The PDK used here is ASAP7 with modified .lib files: the timing, capacitance and power values were changed, while the .lef, .gds and wire RC files are unchanged. All results below are for the modified .lib, and differ from what the original PDK gives.

[src/rtl/mips_pkg.sv]
// Shared opcode, ALU-op and control-bundle definitions for the
// MIPS pipeline ID stage.
package mips_pkg;

    localparam int OPCODE_W = 6;
    localparam int FUNCT_W  = 6;
    localparam int ALUOP_W  = 2;

    localparam logic [OPCODE_W-1:0] OP_RTYPE = 6'b000000;
    localparam logic [OPCODE_W-1:0] OP_LW    = 6'b100011;
    localparam logic [OPCODE_W-1:0] OP_SW    = 6'b101011;
    localparam logic [OPCODE_W-1:0] OP_BEQ   = 6'b000100;
    localparam logic [OPCODE_W-1:0] OP_ADDI  = 6'b001000;
    localparam logic [OPCODE_W-1:0] OP_J     = 6'b000010;

    localparam logic [ALUOP_W-1:0] ALUOP_ADD   = 2'b00;
    localparam logic [ALUOP_W-1:0] ALUOP_SUB   = 2'b01;
    localparam logic [ALUOP_W-1:0] ALUOP_FUNCT = 2'b10;

    typedef struct packed {
        logic               alu_src;
        logic               reg_dst;
        logic               mem_read;
        logic               mem_write;
        logic               mem_to_reg;
        logic               reg_write;
        logic               branch;
        logic [ALUOP_W-1:0] alu_op;
    } ctrl_t;

    localparam ctrl_t CTRL_NOP = '0;

endpackage

[src/rtl/main_decoder.sv]
// Combinational main decoder: opcode to EX/MEM/WB control bundle,
// plus rt-usage, jump and illegal-opcode flags.
module main_decoder
    import mips_pkg::*;
(
    input  logic [OPCODE_W-1:0] i_opcode,
    output ctrl_t               o_ctrl,
    output logic                o_uses_rt,
    output logic                o_jump,
    output logic                o_illegal
);

    // Opcode table; j and undefined opcodes decode to a bubble
    always_comb begin
        o_ctrl    = CTRL_NOP;
        o_uses_rt = 1'b0;
        o_jump    = 1'b0;
        o_illegal = 1'b0;
        unique case (i_opcode)
            OP_RTYPE: begin
                o_ctrl.reg_dst   = 1'b1;
                o_ctrl.reg_write = 1'b1;
                o_ctrl.alu_op    = ALUOP_FUNCT;
                o_uses_rt        = 1'b1;
            end
            OP_LW: begin
                o_ctrl.alu_src    = 1'b1;
                o_ctrl.mem_read   = 1'b1;
                o_ctrl.mem_to_reg = 1'b1;
                o_ctrl.reg_write  = 1'b1;
                o_ctrl.alu_op     = ALUOP_ADD;
            end
            OP_SW: begin
                o_ctrl.alu_src   = 1'b1;
                o_ctrl.mem_write = 1'b1;
                o_ctrl.alu_op    = ALUOP_ADD;
                o_uses_rt        = 1'b1;
            end
            OP_BEQ: begin
                o_ctrl.branch = 1'b1;
                o_ctrl.alu_op = ALUOP_SUB;
                o_uses_rt     = 1'b1;
            end
            OP_ADDI: begin
                o_ctrl.alu_src   = 1'b1;
                o_ctrl.reg_write = 1'b1;
                o_ctrl.alu_op    = ALUOP_ADD;
            end
            OP_J: begin
                o_jump = 1'b1;
            end
            default: begin
                o_illegal = 1'b1;
            end
        endcase
    end

endmodule

[src/rtl/id_control_unit.sv]
// ID-stage control: decode, load-use hazard detection and the
// ID/EX control register with bubble insertion.
module id_control_unit
    import mips_pkg::*;
#(
    parameter int INSTR_W   = 32,
    parameter int REG_AW    = 5,
    parameter bit HAZARD_EN = 1'b1
) (
    input  logic               clk,
    input  logic               rst_n,
    input  logic [INSTR_W-1:0] id_instr,
    input  logic               id_valid,
    input  logic               flush,
    input  logic               ex_hold,
    output logic               hazard_stall,
    output logic               id_jump,
    output logic               ex_valid,
    output logic [1:0]         ex_alu_op,
    output logic [5:0]         ex_funct,
    output logic               ex_alu_src,
    output logic               ex_reg_dst,
    output logic               ex_mem_read,
    output logic               ex_mem_write,
    output logic               ex_mem_to_reg,
    output logic               ex_reg_write,
    output logic               ex_branch,
    output logic [REG_AW-1:0]  ex_rs,
    output logic [REG_AW-1:0]  ex_rt,
    output logic [REG_AW-1:0]  ex_rd,
    output logic               ex_illegal
);

    ctrl_t                r_ctrl;
    logic                 r_valid;
    logic [FUNCT_W-1:0]   r_funct;
    logic [REG_AW-1:0]    r_rs;
    logic [REG_AW-1:0]    r_rt;
    logic [REG_AW-1:0]    r_rd;
    logic                 r_illegal;

    ctrl_t                w_ctrl;
    logic                 w_uses_rt;
    logic                 w_jump;
    logic                 w_illegal;
    logic                 w_load_use;
    logic [OPCODE_W-1:0]  w_opcode;
    logic [REG_AW-1:0]    w_rs;
    logic [REG_AW-1:0]    w_rt;
    logic [REG_AW-1:0]    w_rd;
    logic [FUNCT_W-1:0]   w_funct;
    logic                 w_unused;

    assign w_opcode = id_instr[31:26];
    assign w_rs     = id_instr[21 +: REG_AW];
    assign w_rt     = id_instr[16 +: REG_AW];
    assign w_rd     = id_instr[11 +: REG_AW];
    assign w_funct  = id_instr[5:0];
    assign w_unused = ^id_instr[10:6];

    main_decoder u_dec (
        .i_opcode  (w_opcode),
        .o_ctrl    (w_ctrl),
        .o_uses_rt (w_uses_rt),
        .o_jump    (w_jump),
        .o_illegal (w_illegal)
    );

    // Load in EX whose destination feeds the ID instruction
    always_comb begin
        w_load_use = 1'b0;
        if (HAZARD_EN && r_valid && r_ctrl.mem_read &&
            (r_rt != '0) && id_valid) begin
            w_load_use = (r_rt == w_rs) ||
                         ((r_rt == w_rt) && w_uses_rt);
        end
    end

    // Stall/jump requests; flush squashes both, and a jump held
    // in ID redirects only once it actually proceeds
    always_comb begin
        hazard_stall = id_valid && !flush &&
                       (ex_hold || w_load_use);
        id_jump      = id_valid && w_jump && !flush &&
                       !hazard_stall;
    end

    // ID/EX register: reset > flush > hold > load-use > capture
    always_ff @(posedge clk) begin
        if (!rst_n || flush || (!ex_hold && w_load_use)) begin
            r_ctrl    <= CTRL_NOP;
            r_valid   <= 1'b0;
            r_funct   <= '0;
            r_rs      <= '0;
            r_rt      <= '0;
            r_rd      <= '0;
            r_illegal <= 1'b0;
        end else if (!ex_hold) begin
            if (id_valid && !w_illegal && !w_jump) begin
                r_ctrl    <= w_ctrl;
                r_valid   <= 1'b1;
                r_funct   <= w_funct;
                r_rs      <= w_rs;
                r_rt      <= w_rt;
                r_rd      <= w_rd;
                r_illegal <= 1'b0;
            end else begin
                r_ctrl    <= CTRL_NOP;
                r_valid   <= 1'b0;
                r_funct   <= '0;
                r_rs      <= '0;
                r_rt      <= '0;
                r_rd      <= '0;
                r_illegal <= id_valid && w_illegal;
            end
        end
    end

    assign ex_valid      = r_valid;
    assign ex_alu_op     = r_ctrl.alu_op;
    assign ex_funct      = r_funct;
    assign ex_alu_src    = r_ctrl.alu_src;
    assign ex_reg_dst    = r_ctrl.reg_dst;
    assign ex_mem_read   = r_ctrl.mem_read;
    assign ex_mem_write  = r_ctrl.mem_write;
    assign ex_mem_to_reg = r_ctrl.mem_to_reg;
    assign ex_reg_write  = r_ctrl.reg_write;
    assign ex_branch     = r_ctrl.branch;
    assign ex_rs         = r_rs;
    assign ex_rt         = r_rt;
    assign ex_rd         = r_rd;
    assign ex_illegal    = r_illegal;

endmodule
[config.mk]
export PLATFORM = asap7
export DESIGN_NAME = id_control_unit
export DESIGN_NICKNAME = d
export VERILOG_FILES = /design/src/rtl/mips_pkg.sv /design/src/rtl/main_decoder.sv /design/src/rtl/id_control_unit.sv
export SDC_FILE = /design/constraint.sdc
export NUM_CORES = 1
export LEC_CHECK = 0
export BC_NLDM_LIB_FILES = /design/modified/asap7sc7p5t_AO_RVT_FF_nldm_211120.lib /design/modified/asap7sc7p5t_INVBUF_RVT_FF_nldm_220122.lib /design/modified/asap7sc7p5t_OA_RVT_FF_nldm_211120.lib /design/modified/asap7sc7p5t_SIMPLE_RVT_FF_nldm_211120.lib /design/modified/asap7sc7p5t_SEQ_RVT_FF_nldm_220123.lib
export BUFFER_PORTS_ARGS = -buffer_cell BUFx2_ASAP7_75t_R
export CAP_MARGIN = 25
export CORE_MARGIN = 0.75
export CORE_UTILIZATION = 53
export CORNER = BC
export DETAILED_ROUTE_END_ITERATION = 10
export PLACE_DENSITY = 0.86
export SLEW_MARGIN = 5
export SYNTH_ARGS = -nofsm -noshare
export SYNTH_HDL_FRONTEND = slang
export SYNTH_SLANG_ARGS = --single-unit
[constraint.sdc]
# times in ps, capacitances in fF
create_clock -name clk -period 550 [get_ports clk]
set_input_delay 55 -clock clk [delete_from_list [all_inputs] [get_ports clk]]
set_output_delay 55 -clock clk [all_outputs]
set_load 0.5 [all_outputs]
[asap7_excerpts/config.mk]
# Excerpt of asap7/config.mk
# The design's config.mk overrides what is set with ?=.
export DONT_USE_CELLS          = *x1p*_ASAP7* *xp*_ASAP7*
export DONT_USE_CELLS          += SDF* ICG*
export IO_PLACER_H             ?= M4
export IO_PLACER_V             ?= M5
export MIN_ROUTING_LAYER       ?= M2
export MIN_CLK_ROUTING_LAYER   ?= M4
export MAX_ROUTING_LAYER       ?= M7
[asap7_excerpts/tech.lef]
# Excerpt of asap7/lef/asap7_tech_1x_201209.lef
LAYER M1
  TYPE ROUTING ;
  DIRECTION VERTICAL ;
  PITCH 0.036 ;
  WIDTH 0.018 ;
END M1
LAYER M2
  TYPE ROUTING ;
  DIRECTION HORIZONTAL ;
  WIDTH 0.018 ;
  PITCH 0.045 0.036 ;
END M2
LAYER M3
  TYPE ROUTING ;
  DIRECTION VERTICAL ;
  PITCH 0.036 ;
  WIDTH 0.018 ;
END M3
LAYER M4
  TYPE ROUTING ;
  DIRECTION HORIZONTAL ;
  PITCH 0.048 ;
  WIDTH 0.024 ;
END M4
LAYER M5
  TYPE ROUTING ;
  DIRECTION VERTICAL ;
  PITCH 0.048 ;
  WIDTH 0.024 ;
END M5
LAYER M6
  TYPE ROUTING ;
  DIRECTION HORIZONTAL ;
  PITCH 0.064 ;
  WIDTH 0.032 ;
END M6
LAYER M7
  TYPE ROUTING ;
  DIRECTION VERTICAL ;
  PITCH 0.064 ;
  WIDTH 0.032 ;
  TYPE ROUTING ;
  DIRECTION VERTICAL ;
END M7
# Excerpt of asap7/lef/asap7sc7p5t_28_R_1x_220121a.lef
SITE asap7sc7p5t
  CLASS CORE ;
  SIZE 0.054 BY 0.270 ;
END asap7sc7p5t
[asap7_excerpts/setRC.tcl]
# Excerpt of asap7/setRC.tcl
# Resistance in kohm and capacitance in fF, per um of wire. Final timing uses extracted values instead.
set_layer_rc -layer M2 -resistance 4.62311E-02 -capacitance 1.84542E-01
set_layer_rc -layer M3 -resistance 3.63251E-02 -capacitance 1.53955E-01
set_layer_rc -layer M4 -resistance 2.03083E-02 -capacitance 1.89434E-01
set_layer_rc -layer M5 -resistance 1.93005E-02 -capacitance 1.71593E-01
set_layer_rc -layer M6 -resistance 1.18619E-02 -capacitance 1.76146E-01
set_layer_rc -layer M7 -resistance 1.25311E-02 -capacitance 1.47030E-01
set_wire_rc -signal -resistance 3.23151E-02 -capacitance 1.73323E-01
set_wire_rc -clock -resistance 5.13971E-02 -capacitance 1.44549E-01
[asap7_excerpts/modified/cells.lib]
/* modified .lib (not the original values) */
/* Excerpt of the modified library that the flow read. It holds, for a selection of cell families,
   the type with the most instances after synthesis (run 1). Some cells of the worst setup path
   after layout (run 1) are included. Delay tables are given for some arcs of that path, cut to the
   rows and columns near its slews and loads. Of an arc's conditions, only those that set its delay
   on the path are kept. Further tables are examples, with their first few index points only. All
   files have the units and conditions of the first. Other cells, attributes and tables are omitted.
   */
/* /design/modified/asap7sc7p5t_AO_RVT_FF_nldm_211120.lib (modified) */
library (asap7sc7p5t_AO_RVT_FF_nldm_211120) {
  delay_model : table_lookup;
  capacitive_load_unit (1,ff);
  leakage_power_unit : "1pW";
  time_unit : "1ps";
  voltage_unit : "1V";
  nom_voltage : 0.77;
  lu_table_template (delay_template_7x7_x1) {
    variable_1 : input_net_transition;
    variable_2 : total_output_net_capacitance;
  }
  power_lut_template (power_template_7x7_x1) {
    variable_1 : input_transition_time;
    variable_2 : total_output_net_capacitance;
  }
  cell (AO22x1_ASAP7_75t_R) {
    area : 0.13122;
    leakage_power () {
      value : 151.662;
    }
    pin (Y) {
      direction : output;
      function : "(A1 * A2) + (B1 * B2)";
      timing () {
        related_pin : "A1";
        timing_sense : positive_unate;
        timing_type : combinational;
        cell_rise (delay_template_7x7_x1) {
          index_1 ("5, 10");
          index_2 ("0.72, 1.44, 2.88");
          values ( \
            "14.5254, 16.8481, 20.8561", \
            "15.4255, 17.7451, 21.753" \
          );
        }
      }
      internal_power () {
        related_pin : "B2";
        when : "(!A1 * !A2 * B1)";
        rise_power (power_template_7x7_x1) {
          index_1 ("5, 10");
          index_2 ("0.72, 1.44");
          values ( \
            "0.21863, 0.227569", \
            "0.211212, 0.21963" \
          );
        }
      }
    }
    pin (A1) {
      direction : input;
      capacitance : 0.477389;
    }
    pin (A2) {
      direction : input;
      capacitance : 0.518757;
    }
    pin (B1) {
      direction : input;
      capacitance : 0.505409;
    }
    pin (B2) {
      direction : input;
      capacitance : 0.536048;
    }
  }
}
/* /design/modified/asap7sc7p5t_INVBUF_RVT_FF_nldm_220122.lib (modified) */
library (asap7sc7p5t_INVBUF_RVT_FF_nldm_211120) {
  lu_table_template (delay_template_7x7_x1) {
    variable_1 : input_net_transition;
    variable_2 : total_output_net_capacitance;
  }
  cell (BUFx2_ASAP7_75t_R) {
    area : 0.0729;
    leakage_power () {
      value : 155.692;
    }
    pin (Y) {
      direction : output;
      function : "A";
      timing () {
        related_pin : "A";
        timing_sense : positive_unate;
        timing_type : combinational;
        cell_rise (delay_template_7x7_x1) {
          index_1 ("20, 40");
          index_2 ("1.44, 2.88");
          values ( \
            "21.8979, 24.8323", \
            "26.6467, 29.6755" \
          );
        }
      }
    }
    pin (A) {
      direction : input;
      capacitance : 0.68668;
    }
  }
  cell (INVx1_ASAP7_75t_R) {
    area : 0.04374;
    leakage_power () {
      value : 94.2608;
    }
    pin (Y) {
      direction : output;
      function : "!A";
      timing () {
        related_pin : "A";
        timing_sense : negative_unate;
        timing_type : combinational;
        cell_rise (delay_template_7x7_x1) {
          index_1 ("5, 10, 20");
          index_2 ("0.72, 1.44, 2.88");
          values ( \
            "7.10432, 9.80565, 15.0953", \
            "9.12604, 12.1059, 17.3717", \
            "11.9871, 15.9453, 22.1825" \
          );
        }
      }
    }
    pin (A) {
      direction : input;
      capacitance : 0.724739;
    }
  }
}
/* /design/modified/asap7sc7p5t_OA_RVT_FF_nldm_211120.lib (modified) */
library (asap7sc7p5t_OA_RVT_FF_nldm_211120) {
  lu_table_template (delay_template_7x7_x1) {
    variable_1 : input_net_transition;
    variable_2 : total_output_net_capacitance;
  }
  cell (OA211x2_ASAP7_75t_R) {
    area : 0.11664;
    pin (Y) {
      direction : output;
      function : "(A1 * B * C) + (A2 * B * C)";
      timing () {
        related_pin : "B";
        timing_sense : positive_unate;
        timing_type : combinational;
        when : "(A1 * A2 * C)";
        cell_fall (delay_template_7x7_x1) {
          index_1 ("5, 10, 20");
          index_2 ("1.44, 2.88");
          values ( \
            "32.7308, 36.4157", \
            "34.7578, 38.4385", \
            "38.7612, 42.4472" \
          );
        }
      }
    }
    pin (A1) {
      direction : input;
      capacitance : 0.595283;
    }
    pin (A2) {
      direction : input;
      capacitance : 0.627461;
    }
    pin (B) {
      direction : input;
      capacitance : 0.480719;
    }
    pin (C) {
      direction : input;
      capacitance : 0.491987;
    }
  }
  cell (OA21x2_ASAP7_75t_R) {
    area : 0.10206;
    leakage_power () {
      value : 185.877;
    }
    pin (Y) {
      direction : output;
      function : "(A1 * B) + (A2 * B)";
    }
    pin (A1) {
      direction : input;
      capacitance : 0.680193;
    }
    pin (A2) {
      direction : input;
      capacitance : 0.713339;
    }
    pin (B) {
      direction : input;
      capacitance : 0.699953;
    }
  }
}
/* /design/modified/asap7sc7p5t_SIMPLE_RVT_FF_nldm_211120.lib (modified) */
library (asap7sc7p5t_SIMPLE_RVT_FF_nldm_250407) {
  lu_table_template (delay_template_7x7) {
    variable_1 : input_net_transition;
    variable_2 : total_output_net_capacitance;
  }
  power_lut_template (power_template_7x7) {
    variable_1 : input_transition_time;
    variable_2 : total_output_net_capacitance;
  }
  cell (AND2x2_ASAP7_75t_R) {
    area : 0.08748;
    cell_leakage_power : 243.096;
    leakage_power () {
      value : 243.096;
    }
    pin (Y) {
      direction : output;
      function : "(A * B)";
      timing () {
        related_pin : "A";
        timing_sense : positive_unate;
        timing_type : combinational;
        cell_rise (delay_template_7x7) {
          index_1 ("5, 10");
          index_2 ("1.44, 2.88");
          values ( \
            "15.0996, 17.6851", \
            "16.1074, 18.6905" \
          );
        }
      }
      internal_power () {
        related_pin : "B";
        rise_power (power_template_7x7) {
          index_1 ("5, 10, 20");
          index_2 ("1.44, 2.88, 5.76");
          values ( \
            "0.727617, 0.751915, 0.775302", \
            "0.716615, 0.737853, 0.763607", \
            "0.702769, 0.715906, 0.743491" \
          );
        }
      }
    }
    pin (A) {
      direction : input;
      capacitance : 0.542906;
    }
    pin (B) {
      direction : input;
      capacitance : 0.553931;
    }
  }
  cell (NAND2x1_ASAP7_75t_R) {
    area : 0.08748;
    cell_leakage_power : 207.385;
    leakage_power () {
      value : 207.385;
    }
    pin (Y) {
      direction : output;
      function : "(!A) + (!B)";
      timing () {
        related_pin : "A";
        timing_sense : negative_unate;
        timing_type : combinational;
        cell_rise (delay_template_7x7) {
          index_1 ("5, 10, 20");
          index_2 ("0.72, 1.44, 2.88");
          values ( \
            "6.7468, 8.48876, 11.8749", \
            "8.17276, 9.92513, 13.3343", \
            "10.696, 12.7811, 16.3247" \
          );
        }
      }
    }
    pin (A) {
      direction : input;
      capacitance : 1.06819;
    }
    pin (B) {
      direction : input;
      capacitance : 1.06974;
    }
  }
  cell (NOR2x1_ASAP7_75t_R) {
    area : 0.08748;
    cell_leakage_power : 104.131;
    leakage_power () {
      value : 104.131;
    }
    pin (Y) {
      direction : output;
      function : "(!A * !B)";
    }
    pin (A) {
      direction : input;
      capacitance : 1.23107;
    }
    pin (B) {
      direction : input;
      capacitance : 1.24773;
    }
  }
  cell (NOR3x1_ASAP7_75t_R) {
    area : 0.16038;
    pin (Y) {
      direction : output;
      function : "(!A * !B * !C)";
      timing () {
        related_pin : "C";
        timing_sense : negative_unate;
        timing_type : combinational;
        cell_rise (delay_template_7x7) {
          index_1 ("5, 10, 20, 40");
          index_2 ("0.72, 1.44");
          values ( \
            "12.8037, 15.637", \
            "14.4782, 17.34", \
            "16.7007, 19.8606", \
            "19.5175, 23.1115" \
          );
        }
      }
    }
    pin (A) {
      direction : input;
      capacitance : 1.62181;
    }
    pin (B) {
      direction : input;
      capacitance : 1.57803;
    }
    pin (C) {
      direction : input;
      capacitance : 1.53364;
    }
  }
  cell (OR3x1_ASAP7_75t_R) {
    area : 0.08748;
    pin (Y) {
      direction : output;
      function : "(A) + (B) + (C)";
      timing () {
        related_pin : "B";
        timing_sense : positive_unate;
        timing_type : combinational;
        cell_fall (delay_template_7x7) {
          index_1 ("10, 20, 40");
          index_2 ("0.72, 1.44");
          values ( \
            "32.4397, 36.5322", \
            "35.9597, 40.0488", \
            "41.58, 45.8037" \
          );
        }
      }
    }
    pin (A) {
      direction : input;
      capacitance : 0.790971;
    }
    pin (B) {
      direction : input;
      capacitance : 0.741956;
    }
    pin (C) {
      direction : input;
      capacitance : 0.781984;
    }
  }
  cell (OR5x1_ASAP7_75t_R) {
    area : 0.11664;
    cell_leakage_power : 136.734;
    leakage_power () {
      value : 136.734;
    }
    pin (Y) {
      direction : output;
      function : "(A) + (B) + (C) + (D) + (E)";
      timing () {
        related_pin : "E";
        timing_sense : positive_unate;
        timing_type : combinational;
        cell_fall (delay_template_7x7) {
          index_1 ("5, 10");
          index_2 ("1.44, 2.88, 5.76");
          values ( \
            "55.4934, 63.736, 77.3374", \
            "56.8178, 65.0778, 78.669" \
          );
        }
      }
    }
    pin (A) {
      direction : input;
      capacitance : 0.686481;
    }
    pin (B) {
      direction : input;
      capacitance : 0.632198;
    }
    pin (C) {
      direction : input;
      capacitance : 0.629774;
    }
    pin (D) {
      direction : input;
      capacitance : 0.630265;
    }
    pin (E) {
      direction : input;
      capacitance : 0.679595;
    }
  }
  cell (XNOR2x2_ASAP7_75t_R) {
    area : 0.16038;
    cell_leakage_power : 226.917;
    leakage_power () {
      value : 226.917;
    }
    pin (Y) {
      direction : output;
      function : "(A * B) + (!A * !B)";
      timing () {
        related_pin : "A";
        timing_sense : negative_unate;
        timing_type : combinational;
        when : "!B";
        cell_fall (delay_template_7x7) {
          index_1 ("20, 40");
          index_2 ("1.44, 2.88");
          values ( \
            "24.8454, 27.1029", \
            "27.6976, 29.9556" \
          );
        }
      }
    }
    pin (A) {
      direction : input;
      capacitance : 0.995661;
    }
    pin (B) {
      direction : input;
      capacitance : 0.933193;
    }
  }
}
/* /design/modified/asap7sc7p5t_SEQ_RVT_FF_nldm_220123.lib (modified) */
library (asap7sc7p5t_SEQ_RVT_FF_nldm_220123) {
  lu_table_template (delay_template_7x7) {
    variable_1 : input_net_transition;
    variable_2 : total_output_net_capacitance;
  }
  power_lut_template (passive_power_template_7x1) {
    variable_1 : input_transition_time;
  }
  cell (DFFHQNx1_ASAP7_75t_R) {
    area : 0.2916;
    leakage_power () {
      value : 233.582;
    }
    pin (QN) {
      direction : output;
      function : "IQN";
      timing () {
        related_pin : "CLK";
        timing_sense : non_unate;
        timing_type : rising_edge;
        cell_rise (delay_template_7x7) {
          index_1 ("20, 40");
          index_2 ("2.88, 5.76, 11.52");
          values ( \
            "41.5369, 49.652, 63.8538", \
            "44.8388, 52.953, 67.1545" \
          );
        }
      }
    }
    pin (CLK) {
      direction : input;
      capacitance : 0.51157;
      internal_power () {
        when : "(!D * !QN)";
        fall_power (passive_power_template_7x1) {
          index_1 ("5, 10, 20");
          values ( \
            "1.27739, 1.26708, 1.2579" \
          );
        }
      }
    }
    pin (D) {
      direction : input;
      capacitance : 0.608923;
    }
    ff (IQN,IQNN) {
      clocked_on : "CLK";
      next_state : "!D";
    }
  }
}
# results with the modified .lib
# Cells and area after synthesis (run 1), for the excerpt's cell types
synth_cell_usage:
  columns: ["cell_type", "count", "total_area_um2"]
  rows:
  - ["INVx1", 37, 1.618]
  - ["DFFHQNx1", 29, 8.456]
  - ["AO22x1", 22, 2.887]
  - ["AND2x2", 20, 1.750]
  - ["XNOR2x2", 10, 1.604]
  - ["BUFx2", 9, 0.656]
  - ["OR5x1", 4, 0.467]
  - ["OA21x2", 2, 0.204]
  - ["NAND2x1", 2, 0.175]
  - ["NOR2x1", 2, 0.175]
  - ["OR3x1", 2, 0.175]
  - ["NOR3x1", 1, 0.160]
  - ["OA211x2", 1, 0.117]
  - ["other types (14)", 36, 4.491]
  - ["total", 177, 22.934]

# Cell delays on the worst setup path of the routed design (run 1)
# Loads are pin plus wire capacitance. Wire resistance can move a delay away from a plain table lookup.
layout_path_start:
  kind: "reg-to-output"
  launch_clock_arrival_ps: 48.2
layout_path_arcs:
  columns: ["cell_type", "pins", "edge_in_out", "wire_delay_in_ps", "input_slew_ps", "load_fF", "arc_delay_ps", "t_out_ps"]
  rows:
  - ["DFFHQNx1", "CLK -> QN", "rise -> rise", 0.0, 26.4, 3.87, 45.2, 93.5]
  - ["XNOR2x2", "A -> Y", "rise -> fall", 0.3, 28.8, 0.84, 25.2, 118.9]
  - ["OR5x1", "E -> Y", "fall -> fall", 0.1, 6.4, 1.88, 58.3, 177.3]
  - ["OR3x1", "B -> Y", "fall -> fall", 0.2, 28.8, 0.52, 37.2, 214.8]
  - ["OA211x2", "B -> Y", "fall -> fall", 0.0, 12.4, 2.30, 37.8, 252.7]
  - ["NOR3x1", "C -> Y", "fall -> rise", 0.2, 17.9, 0.88, 16.9, 269.8]
  - ["BUFx2", "A -> Y", "rise -> rise", 0.1, 22.3, 0.64, 20.8, 290.6]
layout_path_end:
  arrival_time_ps: 290.7
  required_time_ps: 495.0
  slack_ps: 204.3

# results with the modified .lib
==> summary.md, run 1 <==
| Metric | Value |
|---|---|
| Top cells by count, synth | INVx1, DFFHQNx1, AO22x1, AND2x2 |
| Leakage power | 37.0 nW |
| Top cells by area, synth | DFFHQNx1, AO22x1, AND2x2 |
| Top_reg_cell synth | DFFHQNx1 |
| Fmax | 2.89 GHz |
| Final Hold Viols | 0 |
| Largest area contributor in the netlist | DFFHQNx1 |
| Vias in the first global route | between 1500 and 2000 |
| Mapped Area | 22.9 um2 |
| # DRC | 0 |
| Slew HR | 63.7% |
| Req. time, crit path | 495 ps |
| I/O pins | 71 |
| Most common cell in the synthesized netlist | INVx1 |
| Clock input transition at the sequential cells of the worst setup and hold paths | 27 ps |
| Ant diodes | 0 |
| Peak supply drop | 1570 uV |
| Post-synthesis register bit count | 29 |
| WHS Path Cells | 3 |
| Starting density of the core | 54.2% |
| Drt pass-1 iters | 3 |
| Syn nets | 214 |
| WS Path Type | register to output port |
| Htree depth | 2 |
| Worst Max-Slew Pin Slew | 116 ps |
| CP startpoint kind | register |
| Core area | 42.3 um2 |
| Fraction of registers with async set/reset | 0% |
| Clock Skew | approximately 3.5 ps |
| R2R Path End | ex_funct[5] |
| P_int | 0.178 mW |
| WL M4 | 36 um |
| Post-DP HPWL | 323 um |
| Buffers on Ports | 65 |
| Rows | 24 |
| Routed length on M2 | 167 um |
| Starting DRT DRC Count | 17 |
| Synth top area share | 36.9% |
| Syn_area_per_cell | ~0.13 um2 |
| Clk buf depth | 2 |
| Status | complete, no violations |
| Critical path endpoint | hazard_stall |
| # setup viols final | 0 |
| CP Capture Type | output port |
| Drt total wl | 431 um |
| Die span in y | 8.08 um |
| Critical R2R Launch | ex_rt[2] |
| Sw Ratio | 17.7% |
| Flop pwr share | 64.1% |
| Largest net degree at the start of global routing | 33 |
| Max-cap viol count | 0 |
| Routed wl M3 | between 200 and 250 um |
| Syn. warnings | 1 |
| Hold Crit Class | primary input to register |
| CTS Buf Count | 5 |
| Hold_buf cts | 0 |
| CTS tree | done |
| Vias | 1734 |
| Post_cts resized | 0 |
| Nets | 275 |
| Pwr dens | 7560 nW/um2 |
| Fraction of layout cells with a size suffix above 1 | 50.2% |
| Sw power | roughly 0.038 mW |
| Reg2Reg Depth | 5 |
| Syn Inst Count | 177 |
| Chip width | 8.08 um |
| Setup crit start | ex_rt[2] |
| Slew Viols, Final | 0 |
| Min cycle time layout | roughly 350 ps |
| Syn-to-layout area delta | 25.1% |
| Clock network power share | about a quarter |
| Total Neg Setup Slack | 0 ps |
| Fill count | 251 |
| GR Overflow Total | 0 |
| Worst reg2reg setup slack | 293 ps |
| GP Congestion | 0.488 |
| RSZ-0062 raised after global routing | false |
| Combinational share of power | 9.3% |
| Tot GR Track Use | 8.53% |
| Total power | 0.217 mW |
| Crit-path max FO | 4 |
| CTS Sinks | 29 |
| Library cells used by synthesis | 27 |
| Final period util | 62.9% |
| First-pass GRT wire length | 711 um |
| Clock latency at the later pin of the worst-skew pair | 49 ps |
| DRT antenna net count | 0 |
| Arrival time of the worst setup path | 291 ps |
| Die footprint | 65.3 um2 |
| Seq/Total Area, Yosys | 36.9% |
| CTS Root Cell | BUFx2 |
| Vias per std cell | 6.04 |
| Post-CTS setup buffers | 0 |
| WL per Instance | 1.50 um |
## worst max-delay path, cell delays in order (launching register included)
cell	delay, ps
DFFHQNx1	45
XNOR2x2	25
OR5x1	58
OR3x1	37
OA211x2	38
NOR3x1	17
BUFx2	21
## metal layers
layer	part of all wire (%)	GRT usage, %	up-vias
M2	39	17.9	873
M1	-	-	711
M5	5.8	3.92	0
M4	8.4	3.47	42
M6	0	0	0
M3	47	16.3	108
M7	0	0	-
## state kept, by name, indices dropped and copies added (netlist names), 5 cells and up
name / count
ex_rd: 5
ex_rs: 5
ex_rt: 5
ex_funct: 6
## kinds of logic (layout without fill, tap and decap cells)
logic type / Yosys count / after routing / synth area share (%)
and+or+nand+nor: 55 / 55 / 25.6
AOI/OAI and AO/OA: 35 / 35 / 18.9
DFF: 29 / 29 / 36.9
xor gates and xnor gates: 10 / 10 / 6.99
buffers and inverters: 48 / 110 / 11.7
## layout make-up
class / count / area, um2 / share of cell area (%)
sequential: 29 / 8.46 / 29.5
inverter: 37 / 1.62 / 5.64
timing repair buffer: 65 / 4.74 / 16.5
multi-input combinational: 100 / 11.8 / 41.1
clock inverter: 1 / 0.0729 / 0.254
tap: 48 / 1.40 / 4.88
clock buffer: 7 / 0.612 / 2.13
## through the flow
step	area (um2)	utilization (%)	cells	setup slack [ps]	hold WS, ps
3_3_place_gp	28.0	66.2	279	217	55.0
6_report	28.7	67.8	287	204	31.7
2_1_floorplan	22.9	-	177	269	53.9
3_5_place_dp	28.0	66.2	279	216	55.1
5_1_grt	28.7	67.8	287	195	28.7
4_1_cts	28.7	67.8	287	204	30.8
## power by group through the flow
stage / Sequential (mW) / Clock, mW / Combinational [mW]
floorplan: 0.145 / 0 / 0.0128
global placement: 0.145 / 0 / 0.0200
detailed placement: 0.145 / 0 / 0.0201
CTS: 0.139 / 0.0585 / 0.0202
global route: 0.139 / 0.0616 / 0.0211
finish: 0.139 / 0.0578 / 0.0202
## worst min path at each step
stage	from	end	slack, ps
5_1_grt	id_instr[0]	ex_funct[0]	29
4_1_cts	id_instr[0]	ex_funct[0]	31
3_5_place_dp	ex_alu_src	ex_alu_src	55
6_report	id_instr[13]	ex_rd[2]	32
2_1_floorplan	ex_alu_src	ex_alu_src	54
3_3_place_gp	ex_alu_src	ex_alu_src	55
## cells in the final DEF (no fill, tap or decap), types with 2 or more instances in the layout
cell type,n
AO32x1,4
DFFHQNx1,29
INVx1,37
AND2x4,10
XNOR2x2,10
AND4x1,3
NAND2x1,2
AND3x1,3
OR3x1,2
BUFx2,71
AO22x1,22
NOR2x1,2
AND5x1,3
AO21x1,5
AND2x2,20
OR5x1,4
OA21x2,2
(Power assumes the default switching activity.)
==> inputs of run 2 (changes only) <==
--- a/config.mk
+++ b/config.mk
@@ -9,10 +9,10 @@
 export BUFFER_PORTS_ARGS = -buffer_cell BUFx2_ASAP7_75t_R
 export CAP_MARGIN = 25
 export CORE_MARGIN = 0.75
-export CORE_UTILIZATION = 53
+export CORE_UTILIZATION = 45
 export CORNER = BC
 export DETAILED_ROUTE_END_ITERATION = 10
-export PLACE_DENSITY = 0.86
+export PLACE_DENSITY = 0.78
 export SLEW_MARGIN = 5
 export SYNTH_ARGS = -nofsm -noshare
 export SYNTH_HDL_FRONTEND = slang
==> constraint.sdc (replaced) <==
# times in ps, capacitances in fF
create_clock -name clk -period 310 [get_ports clk]
set_input_delay 31 -clock clk [delete_from_list [all_inputs] [get_ports clk]]
set_output_delay 31 -clock clk [all_outputs]
set_load 0.5 [all_outputs]
# results with the modified .lib
==> run 2 against run 1 <==
  * The flow now finishes with violations (setup timing)
  * Via count grew 3.5%
  * Register-to-register slack lost 250 ps
  * Sequential share of layout area shrank 0.72 points
  * Setup slack lost 210 ps
  * Clock-buffer cell count grew 1
  * Worst hold slack lost 25 ps
  * Critical path depth is the same
  * Combinational power grew 81%
  * Critical endpoint unchanged
==> summary.md, run 2 (synthesized netlist as in run 1, its figures left out) <==
| Metric | Value |
|---|---|
| WL per Instance | 1.53 um (was 1.50 um) |
| Pre-CTS setup slack | 23.5 ps (was 216 ps) |
| Hold Crit Class | primary input to register (unchanged) |
| Fraction of layout cells with a size suffix above 1 | 51.4% (was 50.2%) |
| Clock network power share | 28.1% (was 26.7%) |
| Commonest non-fill, non-tap cell in the layout | BUFx2 (unchanged) |
| GP Congestion | 0.488 (about the same) |
| CP startpoint kind | register (unchanged) |
| WS Path Type | register to output port (unchanged) |
| Core area | 50.0 um2 (was 42.3 um2) |
| Leakage power | 38.7 nW (was 37.0 nW) |
| GR Overflow Total | 0 (unchanged) |
| Syn-to-layout area delta | 28.2% (was 25.1%) |
| Slew Viols, Final | 0 (unchanged) |
| Buffers on Ports | 65 (unchanged) |
| RSZ-0062 raised after global routing | true (was false) |
| GR Util M2 | 15.4% (was 17.9%) |
| Starting density of the core | 45.8% (was 54.2%) |
| Top delay family on crit path | simple AND/OR/NAND/NOR gates (unchanged) |
| # DRC | 0 (unchanged) |
| Worst Max-Slew Pin Slew | 114 ps (was 116 ps) |
| CTS tree | done (unchanged) |
| Buf+Inv Stages, Crit Path | 1 (unchanged) |
| R2R Path End | ex_reg_write (was ex_funct[5]) |
| Sw power | 0.0691 mW (was 0.0384 mW) |
| Vias per std cell | 6.04 (about the same) |
| Final Hold Viols | 0 (unchanged) |
| P_int | 0.324 mW (was 0.178 mW) |
| Total power | 0.393 mW (was 0.217 mW) |
| Gr busiest metal | M2 (unchanged) |
| Slowest stage delay, CP | 58 ps (about the same) |
| Tot GR Track Use | 7.71% (was 8.53%) |
| Failing checks | setup timing |
| Slew HR | 64.5% (was 63.7%) |
| Clk buf depth | 2 (unchanged) |
| Largest net degree at the start of global routing | 30 (was 33) |
| Commonest non-fill, non-tap cells in the layout | BUFx2, INVx1, DFFHQNx1 (unchanged) |
| Peak supply drop | 2280 uV (was 1570 uV) |
| Rows | 26 (was 24) |
| Hold Startpoint | id_instr[0] (was id_instr[13]) |
| Starting DRT DRC Count | 14 (was 17) |
| Vias in the first global route | 1787 (was 1693) |
| Largest register FFs | 6 (unchanged) |
| Clock Skew | 4.64 ps (was 3.50 ps) |
| WL M4 | 42 um (was 36 um) |
| DP Cell Count | 284 (was 279) |
| Worst setup margin | -7.51 ps (was 204 ps) |
| Nets | 281 (was 275) |
| Worst reg2reg setup slack | 46 ps (was 293 ps) |
| Cell Chain, Critical Path | XNOR2x2, OR5x1, OR3x1, OA211x2, NOR3x1, BUFx3 (was XNOR2x2, OR5x1, OR3x1, OA211x2, NOR3x1, BUFx2) |
| Crit-path max FO | 3 (was 4) |
| Sw Ratio | 17.6% (was 17.7%) |
| Arrival time of the worst setup path | 287 ps (was 291 ps) |
| CTS Root Cell | BUFx2 (unchanged) |
| I/O pins | 71 (unchanged) |
| Clock latency at the later pin of the worst-skew pair | 50 ps (was 49 ps) |
| First-pass GRT wire length | 744 um (was 711 um) |
| Drt total wl | 454 um (was 431 um) |
| Final Non-Filler Cells | 297 (was 287) |
| Flop pwr share | 62.7% (was 64.1%) |
| Combinational share of power | 9.3% (about the same) |
| M3 Usage GRT | 14.9% (was 16.3%) |
| WHS Path Cells | 3 (unchanged) |
| Fmax | 3.15 GHz |
| Die footprint | 74.6 um2 (was 65.3 um2) |
| Clock input transition at the sequential cells of the worst setup and hold paths | 27 ps (about the same) |
| M4 layer usage reported by global route | 3.65% (was 3.47%) |
| Final period util | 102% |
| CTS Sinks | 29 (unchanged) |
| CP max stage cell | OR5x1 (unchanged) |
| CP Capture Type | output port (unchanged) |
| Chip width | 8.64 um (was 8.08 um) |
| Critical R2R Launch | ex_rt[3] (was ex_rt[2]) |
| Status | finished with violations (was complete, no violations) |
| Fill count | 293 (was 251) |
| Post-DP HPWL | 335 um (was 323 um) |
| Routed length on M2 | 177 um (was 167 um) |
| # setup viols final | 2 (was 0) |
| Routed wl M3 | 205 um (was 202 um) |
| Max-cap viol count | 0 (unchanged) |
| Die span in y | 8.64 um (was 8.08 um) |
| Ant diodes | 0 (unchanged) |
| WHS Endpoint | ex_funct[0] (was ex_rd[2]) |
| Min cycle time layout | 318 ps |
| Pwr dens | 13400 nW/um2 (was 7560 nW/um2) |
| CTS Buf Count | 5 (unchanged) |
| DRT antenna net count | 0 (unchanged) |
| Reg2Reg Depth | 6 (was 5) |
| Vias | 1794 (was 1734) |
| Drt pass-1 iters | 2 (was 3) |
| Htree depth | 2 (unchanged) |
| Req. time, crit path | 279 ps (was 495 ps) |
==> run 2: cell count changes in the layout (fill, tap and decap cells not counted), sizes merged <==
cell  before  now
INV       38   37
BUF       72   79
==> run 2: worst min-delay path: stages <==
cell,delay (ps)
BUFx2,13
AO22x1,12
AND2x2,13
==> run 2: final cells by class <==
type	instances	area, um2	area share, %
Clock buffer	8	0.729	2.48
Inverter	37	1.62	5.50
Multi-Input combinational cell	100	11.8	40.1
Sequential cell	29	8.46	28.8
Tap cell	52	1.52	5.16
Timing Repair Buffer	71	5.29	18.0
==> run 2: per-stage QoR <==
step	setup TNS (ps)	cell area, um2	util (%)	hold slack, ps
2_1_floorplan	0	22.9	-	46.3
3_3_place_gp	0	28.2	56.4	55.1
3_5_place_dp	0	28.2	56.4	55.3
4_1_cts	-10.9	29.4	58.8	5.97
5_1_grt	-23.8	29.4	58.8	4.35
6_report	-10.8	29.4	58.8	7.12
==> run 2: worst max path at each step <==
stage,depth (start not counted),end,startpoint,slack (ps)
5_1_grt,6,hazard_stall,ex_rt[2],-14
3_5_place_dp,7,hazard_stall,id_instr[26],24
3_3_place_gp,7,hazard_stall,id_instr[26],24
4_1_cts,6,hazard_stall,ex_rt[2],-7
6_report,6,hazard_stall,ex_rt[2],-8
2_1_floorplan,7,ex_alu_op[0],ex_rt[2],68
==> run 2: power groups by stage <==
stage,Clock [mW],Sequential [mW],Combinational (mW)
after floorplan,0,0.257,0.0226
after global placement,0,0.257,0.0359
after global routing,0.116,0.247,0.0382
after CTS,0.111,0.247,0.0366
final,0.110,0.247,0.0366
after detailed placement,0,0.257,0.0362
==> run 2: per-layer routing <==
layer	share of wire [%]	vias to the layer above
M7	0	-
M6	0	0
M5	6.2	0
M4	9.3	41
M3	45	115
M2	39	915
M1	-	723
==> run 2: repair_timing <==
action / in CTS / in global routing
setup buffers: 5 / 0
hold buffers: 0 / 0
gates resized for setup: 2 / 0
gates cloned: 0 / 0
setup endpoints to repair: 2 / 2
pin swaps: 4 / 1
